===== src/rtl/spm_pkg.sv =====
// spm_pkg: opcodes, FSM state encoding and field-width helpers shared by the SPM core
package spm_pkg;
  localparam logic [3:0] OP_NOP = 4'h0;
  localparam logic [3:0] OP_ADD = 4'h1;
  localparam logic [3:0] OP_SUB = 4'h2;
  localparam logic [3:0] OP_AND = 4'h3;
  localparam logic [3:0] OP_NOT = 4'h4;
  localparam logic [3:0] OP_RD  = 4'h5;
  localparam logic [3:0] OP_WR  = 4'h6;
  localparam logic [3:0] OP_BR  = 4'h7;
  localparam logic [3:0] OP_BRZ = 4'h8;
  localparam logic [3:0] OP_RD2 = 4'h9;
  localparam logic [3:0] OP_BRC = 4'hA;
  typedef enum logic [3:0] {
    S_IDLE,
    S_FETCH,
    S_DECODE,
    S_EXEC,
    S_OPND,
    S_AGEN,
    S_DATA,
    S_WRITE,
    S_BR2,
    S_HALT
  } state_e;
  function automatic int reg_bits(input int num_regs);
    return (num_regs < 2) ? 1 : $clog2(num_regs);
  endfunction
  function automatic bit word_size_ok(input int word_size, input int num_regs);
    return (num_regs >= 2) && ((num_regs & (num_regs - 1)) == 0) &&
           (4 + 2 * reg_bits(num_regs) <= word_size);
  endfunction
endpackage


===== src/rtl/spm_regfile.sv =====
// spm_regfile: NUM_REGS x WORD_SIZE registers, two async read ports, one sync write port, async clear
module spm_regfile
  import spm_pkg::*;
#(
  parameter int WORD_SIZE = 8,
  parameter int NUM_REGS = 4,
  localparam int RB = reg_bits(NUM_REGS)
) (
  input  logic                 clk,
  input  logic                 rst,
  input  logic [RB-1:0]        ra0,
  input  logic [RB-1:0]        ra1,
  output logic [WORD_SIZE-1:0] rd0,
  output logic [WORD_SIZE-1:0] rd1,
  input  logic                 we,
  input  logic [RB-1:0]        wa,
  input  logic [WORD_SIZE-1:0] wd
);
  logic [NUM_REGS-1:0][WORD_SIZE-1:0] regs_q, regs_d;
  always_comb begin
    regs_d = regs_q;
    if (we) regs_d[wa] = wd;
  end
  always_ff @(posedge clk or negedge rst)
    if (!rst) regs_q <= '0;
    else regs_q <= regs_d;
  assign rd0 = regs_q[ra0];
  assign rd1 = regs_q[ra1];
endmodule


===== src/rtl/spm_core_param.sv =====
// spm_core_param: multicycle SPM core (FSM, PC, IR, regfile, ALU, flags) with a req/ready memory port.
// Define SPM_CARRY_EN to add the C flag, the BRC opcode and the carry_flag output.
module spm_core_param
  import spm_pkg::*;
#(
  parameter int WORD_SIZE = 8,
  parameter int NUM_REGS = 4,
  parameter logic [WORD_SIZE-1:0] RESET_PC = '0
) (
  input  logic                 clk,
  input  logic                 rst,
  output logic                 mem_req,
  output logic                 mem_we,
  output logic [WORD_SIZE-1:0] mem_addr,
  output logic [WORD_SIZE-1:0] mem_wdata,
  input  logic [WORD_SIZE-1:0] mem_rdata,
  input  logic                 mem_ready,
  output logic [WORD_SIZE-1:0] pc,
  output logic                 zero_flag,
  output logic                 instr_done,
  output logic                 halted
`ifdef SPM_CARRY_EN
  ,
  output logic                 carry_flag
`endif
);
  localparam int W = WORD_SIZE;
  localparam int RB = reg_bits(NUM_REGS);
`ifdef SPM_CARRY_EN
  localparam int AW = W + 1;
`else
  localparam int AW = W;
`endif
  if (!word_size_ok(WORD_SIZE, NUM_REGS)) begin : g_bad_cfg
    $error("spm_core_param: NUM_REGS must be a power of 2 >= 2 with 4+2*clog2(NUM_REGS) <= WORD_SIZE");
  end
  state_e state_q, state_d;
  logic [W-1:0] pc_q, pc_d, ir_q, ir_d, a_q, a_d, y_q, y_d;
  logic z_q, z_d;
  logic [3:0] opc;
  logic [RB-1:0] src, dst;
  logic [W-1:0] r_src, r_dst, rf_wdata;
  logic rf_we, done, is_bc, br_take;
  logic [AW-1:0] alu;
  assign opc = ir_q[W-1 -: 4];
  assign src = ir_q[2*RB-1 -: RB];
  assign dst = ir_q[RB-1:0];
  assign alu = opc == OP_ADD ? AW'(r_dst) + AW'(y_q) :
               opc == OP_SUB ? AW'(r_dst) - AW'(y_q) : AW'(r_dst & y_q);
`ifdef SPM_CARRY_EN
  logic c_q, c_d;
  assign is_bc = opc == OP_BRZ || opc == OP_BRC;
  assign br_take = opc == OP_BRC ? c_q : z_q;
  // ADD/SUB leave carry/borrow in the top ALU bit; AND and NOT clear it
  assign c_d = state_q == S_EXEC ? alu[W] : (state_q == S_DECODE && opc == OP_NOT) ? 1'b0 : c_q;
  always_ff @(posedge clk or negedge rst)
    if (!rst) c_q <= 1'b0;
    else c_q <= c_d;
  assign carry_flag = c_q;
`else
  assign is_bc = opc == OP_BRZ;
  assign br_take = z_q;
`endif
  spm_regfile #(.WORD_SIZE(W), .NUM_REGS(NUM_REGS)) u_rf (
    .clk(clk),
    .rst(rst),
    .ra0(src),
    .ra1(dst),
    .rd0(r_src),
    .rd1(r_dst),
    .we(rf_we),
    .wa(dst),
    .wd(rf_wdata)
  );
  always_comb begin
    state_d = state_q;
    pc_d = pc_q;
    ir_d = ir_q;
    a_d = a_q;
    y_d = y_q;
    z_d = z_q;
    rf_we = 1'b0;
    rf_wdata = alu[W-1:0];
    done = 1'b0;
    case (state_q)
      S_IDLE: state_d = S_FETCH;
      S_FETCH:
        if (mem_ready) begin
          ir_d = mem_rdata;
          pc_d = pc_q + W'(1);
          state_d = S_DECODE;
        end
      S_DECODE:
        case (opc)
          OP_NOP: begin
            done = 1'b1;
            state_d = S_FETCH;
          end
          OP_ADD, OP_SUB, OP_AND: begin
            y_d = r_src;
            state_d = S_EXEC;
          end
          OP_NOT: begin
            rf_we = 1'b1;
            rf_wdata = ~r_src;
            z_d = &r_src;
            done = 1'b1;
            state_d = S_FETCH;
          end
          OP_RD, OP_RD2, OP_WR, OP_BR: state_d = S_OPND;
          default:
            if (is_bc) begin
              // not-taken conditional branch skips its operand word
              pc_d = br_take ? pc_q : pc_q + W'(1);
              done = !br_take;
              state_d = br_take ? S_OPND : S_FETCH;
            end else begin
              state_d = S_HALT;
            end
        endcase
      S_EXEC: begin
        rf_we = 1'b1;
        z_d = ~|alu[W-1:0];
        done = 1'b1;
        state_d = S_FETCH;
      end
      S_OPND:
        if (mem_ready) begin
          a_d = mem_rdata;
          pc_d = pc_q + W'(1);
          state_d = opc == OP_RD ? S_DATA : opc == OP_RD2 ? S_AGEN : opc == OP_WR ? S_WRITE : S_BR2;
        end
      S_AGEN: begin
        a_d = a_q + r_src;
        state_d = S_DATA;
      end
      S_DATA:
        if (mem_ready) begin
          rf_we = 1'b1;
          rf_wdata = mem_rdata;
          done = 1'b1;
          state_d = S_FETCH;
        end
      S_WRITE:
        if (mem_ready) begin
          done = 1'b1;
          state_d = S_FETCH;
        end
      S_BR2:
        if (mem_ready) begin
          pc_d = mem_rdata;
          done = 1'b1;
          state_d = S_FETCH;
        end
      default: state_d = S_HALT;
    endcase
  end
  always_ff @(posedge clk or negedge rst)
    if (!rst) begin
      state_q <= S_IDLE;
      pc_q <= RESET_PC;
      ir_q <= '0;
      a_q <= '0;
      y_q <= '0;
      z_q <= 1'b0;
    end else begin
      state_q <= state_d;
      pc_q <= pc_d;
      ir_q <= ir_d;
      a_q <= a_d;
      y_q <= y_d;
      z_q <= z_d;
    end
  // request and address decode straight from state so reset drops mem_req immediately
  assign mem_req = state_q inside {S_FETCH, S_OPND, S_DATA, S_WRITE, S_BR2};
  assign mem_we = state_q == S_WRITE;
  assign mem_addr = (state_q inside {S_FETCH, S_OPND}) ? pc_q :
                    (state_q inside {S_DATA, S_WRITE, S_BR2}) ? a_q : '0;
  assign mem_wdata = mem_we ? r_src : '0;
  assign pc = pc_q;
  assign zero_flag = z_q;
  assign instr_done = done;
  assign halted = state_q == S_HALT;
endmodule


===== config.mk =====
export PLATFORM = asap7
export DESIGN_NAME = spm_core_param
export DESIGN_NICKNAME = d
export VERILOG_FILES = /design/src/rtl/spm_pkg.sv /design/src/rtl/spm_regfile.sv /design/src/rtl/spm_core_param.sv
export SDC_FILE = /design/constraint.sdc
export NUM_CORES = 1
export LEC_CHECK = 0
export BUFFER_PORTS_ARGS = -buffer_cell BUFx2_ASAP7_75t_R
export CAP_MARGIN = 20
export CORE_MARGIN = 3
export CORE_UTILIZATION = 49
export CORNER = TC
export CTS_CLUSTER_DIAMETER = 8
export DETAILED_ROUTE_END_ITERATION = 10
export GPL_TIMING_DRIVEN = 0
export HOLD_SLACK_MARGIN = 2.0
export PLACE_DENSITY = 0.69
export SKIP_CTS_REPAIR_TIMING = 1
export SLEW_MARGIN = 20
export SYNTH_ARGS = -nofsm -noshare
export SYNTH_HDL_FRONTEND = slang
export SYNTH_SLANG_ARGS = --single-unit
export TNS_END_PERCENT = 20

===== constraint.sdc =====
# times in ps, capacitances in fF
create_clock -name clk -period 590 [get_ports clk]
set_input_delay 29.5 -clock clk [delete_from_list [all_inputs] [get_ports clk]]
set_output_delay 29.5 -clock clk [all_outputs]
set_load 1 [all_outputs]

==> impl_metrics.csv <==
group,metric,value,unit
status,outcome,"completed",
setup_path,arrival,614,ps
cts,cts_tree,"done",
setup_path,crit_chain,"BUFx2 -> BUFx3 -> NAND2x1 -> OA211x2 -> NOR2x1 -> OR2x2 -> FAx1 -> INVx1 -> MAJx2 -> MAJx2 -> FAx1 -> FAx1 -> INVx1 -> FAx1 -> OR3x1 -> OA211x2 -> AOI21x1",
die,die_area,367,um^2
cells_and_area,utilization,58.3,%
timing,holdWs,3.14,ps
die,die_y,19.1,um
cts,cts_sinks,69,
timing,worst_pin_slew,82.2,ps
die,die_w,19.1,um
setup_path,critPathKind,"register to register",
cells_and_area,diodes,0,
timing,drv_slew,0,
synthesis,avgSynthCellArea,0.125,um^2
synthesis,synth_cells,675,
die,row_count,47,
place,portBuffers,39,
routing,vias,6909,
cts,h-tree-depth,3,
cts,clk_latency,65,ps
timing,skew,4.22,ps
die,start_util,50.9,%
setup_path,cp_num_buf_inv,4,
cells_and_area,layout-drive-gt1-share,35.5,%
global_route,grt_max_degree,70,
job,maxCapViolCount,0,
die,core_area,167,um^2
cts,clock_path_buffers,2,
synthesis,yosys_warnings,1,
die,ios,40,
cts,cts_root_buf,"BUFx4",
setup_path,cp_max_fo,10,
timing,period_share,96.2,%
global_route,grt_pass1_vias,5965,
setup_path,worst_path_largest_cell_delay,58,ps
synthesis,yosys.cell_types.count,41,
setup_path,cp-startpoint,"ir_q[3]",
setup_path,crit_path_top_delay_cell,"DFFASRHQNx1",
cts,cts_buffers,9,
setup_path,r2r_start,"ir_q[3]",
synthesis,syn_area,84.7,um^2
setup_path,critPathMostFrequentCell,"FAx1",
setup_path,crit_family,"adder cells",
timing,rsz0062_at_grt,"false",
worst_hold_path,hold_class,"primary input to async pin",
cells_and_area,nets,829,
global_route,grt_usage,6.81,%
timing,hold_violations,0,
routing,drt-vias-per-instance,7.60,
synthesis,synth-seq-cells,69,
global_route,grt-ovfl-total,0,
place,place_congestion,0.593,
routing,drc,0,
setup_path,required,637,ps
synthesis,synth_ff_type,"DFFASRHQNx1",
timing,relSlewSlack,74.3,%
place,dp_hpwl,1.65,mm
routing,drt_iter0_markers,208,
timing,fin_setup_tns,0,ps
synthesis,async_flop_share,100,%
setup_path,worstSetupEndpointType,"register",
synthesis,yosysSeqAreaShare,30.9,%
cts,clkSlewWorstSetupHoldPaths,23,ps
timing,setup_viol,0,
routing,drtPass1Iterations,3,
timing,fmax,1.76,GHz
routing,post_drt_wl_per_cell,2.33,um
routing,wl,2.12,mm
cells_and_area,area_growth,14.7,%
timing,period_needed,567,ps
routing,ant_nets,0,
setup_path,worst_setup_path_start_kind,"register",
global_route,grt_pass1_wl,3.21,mm
==> per-layer routing <==
metal | vias to the layer above | track usage [%] | routed length (um) | part of all wire [%]
M1 | 2532 | - | - | -
M2 | 3860 | 15.8 | 761 | 36
M3 | 463 | 14.0 | 1080 | 51
M4 | 54 | 1.56 | 233 | 11
M5 | 0 | 1.50 | 49 | 2.3
M6 | 0 | 0 | 0 | 0
M7 | - | 0 | 0 | 0
==> per-stage QoR <==
stage	cell area (um^2)	std cells	setup slack [ps]
after global routing	97.1	909	1.70
final	97.1	909	22.6
after floorplan	87.7	743	51.7
after detailed placement	93.3	876	11.6
after global placement	93.2	876	17.0
after CTS	95.4	892	8.62
==> state kept, by name (all words and copies together) (netlist names) <==
| signal | flops |
|---|---|
| u_rf.regs_q | 32 |
| a_q | 8 |
| ir_q | 8 |
| pc | 8 |
| y_q | 8 |
| state_q | 4 |
| zero_flag | 1 |
==> cell type report <==
cell class                      count  area, um^2
Clock buffer                       15        2.03
Tie cell                           69        3.02
Inverter                           78        3.43
Timing Repair Buffer               56        4.58
Fill cell                         876        69.4
Sequential cell                    69        26.2
Tap cell                           94        2.74
Clock inverter                      1      0.0875
Buffer                             35        2.81
Multi-Input combinational cell    492        52.3
==> cell usage after synthesis, types with 12 or more instances <==
cell type / instances / share of area (%)
AND3x1: 12 / 1.2
BUFx2: 29 / 2.5
DFFASRHQNx1: 69 / 31
OA21x2: 56 / 6.7
OR2x2: 23 / 2.4
AOI21x1: 19 / 2.6
AND2x2: 31 / 3.2
INVx1: 77 / 4.0
NAND2x1: 70 / 7.2
OR3x1: 38 / 3.9
AO22x1: 12 / 1.9
OA211x2: 40 / 5.5
NOR2x1: 46 / 4.8
AO21x1: 43 / 4.4
==> final timing paths <==
check | end | slack [ps] | cells after the start
setup reg to reg | a_q[6] | 23 | 17
min in group clk | ir_q[2] | 7 | 3
hold reg to reg | u_rf.regs_q[31] | 57 | 1
setup / recovery | a_q[6] | 23 | 17
hold / removal | u_rf.regs_q[11] | 3 | 4
max in group asynchronous | zero_flag | 528 | 5
==> cells in the final DEF, fill, tap and decap left out, types with 3 or more instances in the layout <==
master / Yosys / final
FAx1: 8 / 8
OA21x2: 56 / 56
OA211x2: 40 / 40
INVx1: 77 / 77
OR3x1: 38 / 38
DFFASRHQNx1: 69 / 69
AOI22x1: 8 / 8
OAI21x1: 7 / 7
NAND2x1: 70 / 70
AND5x1: 3 / 3
MAJx2: 8 / 8
XNOR2x2: 9 / 9
AO32x1: 10 / 10
OAI22x1: 10 / 10
AOI211x1: 3 / 3
BUFx8: 0 / 4
TIEHIx1: 1 / 69
BUFx3: 2 / 7
AO211x2: 6 / 6
BUFx2: 29 / 78
AND4x1: 6 / 6
NOR2x1: 46 / 46
AOI21x1: 19 / 19
OR2x2: 23 / 23
AO21x1: 43 / 43
AND3x1: 12 / 12
XOR2x2: 5 / 5
OR4x1: 8 / 8
BUFx4: 1 / 10
AO221x1: 3 / 3
AO22x1: 12 / 12
AND2x2: 31 / 31
==> worst reg2reg max path: stages, from the launching register on <==
cell	delay (ps)
DFFASRHQNx1	58
BUFx2	32
BUFx3	35
NAND2x1	18
OA211x2	30
NOR2x1	28
OR2x2	37
FAx1	34
INVx1	20
MAJx2	33
MAJx2	30
FAx1	28
FAx1	27
INVx1	19
FAx1	40
OR3x1	31
OA211x2	36
AOI21x1	13
==> cell families after synthesis <==
group	Yosys count	share of synthesized area (%)
and+or+nand+nor	241	25.5
xor gates and xnor gates	14	2.65
DFF	69	30.9
AOI/OAI and AO/OA	221	30.4
other	1	0.0517
adders and majority gates	16	3.17
buffers and inverters	113	7.35
Power is not shown: default switching activity piles up to over one toggle a cycle in this logic, so the estimate is an artifact.
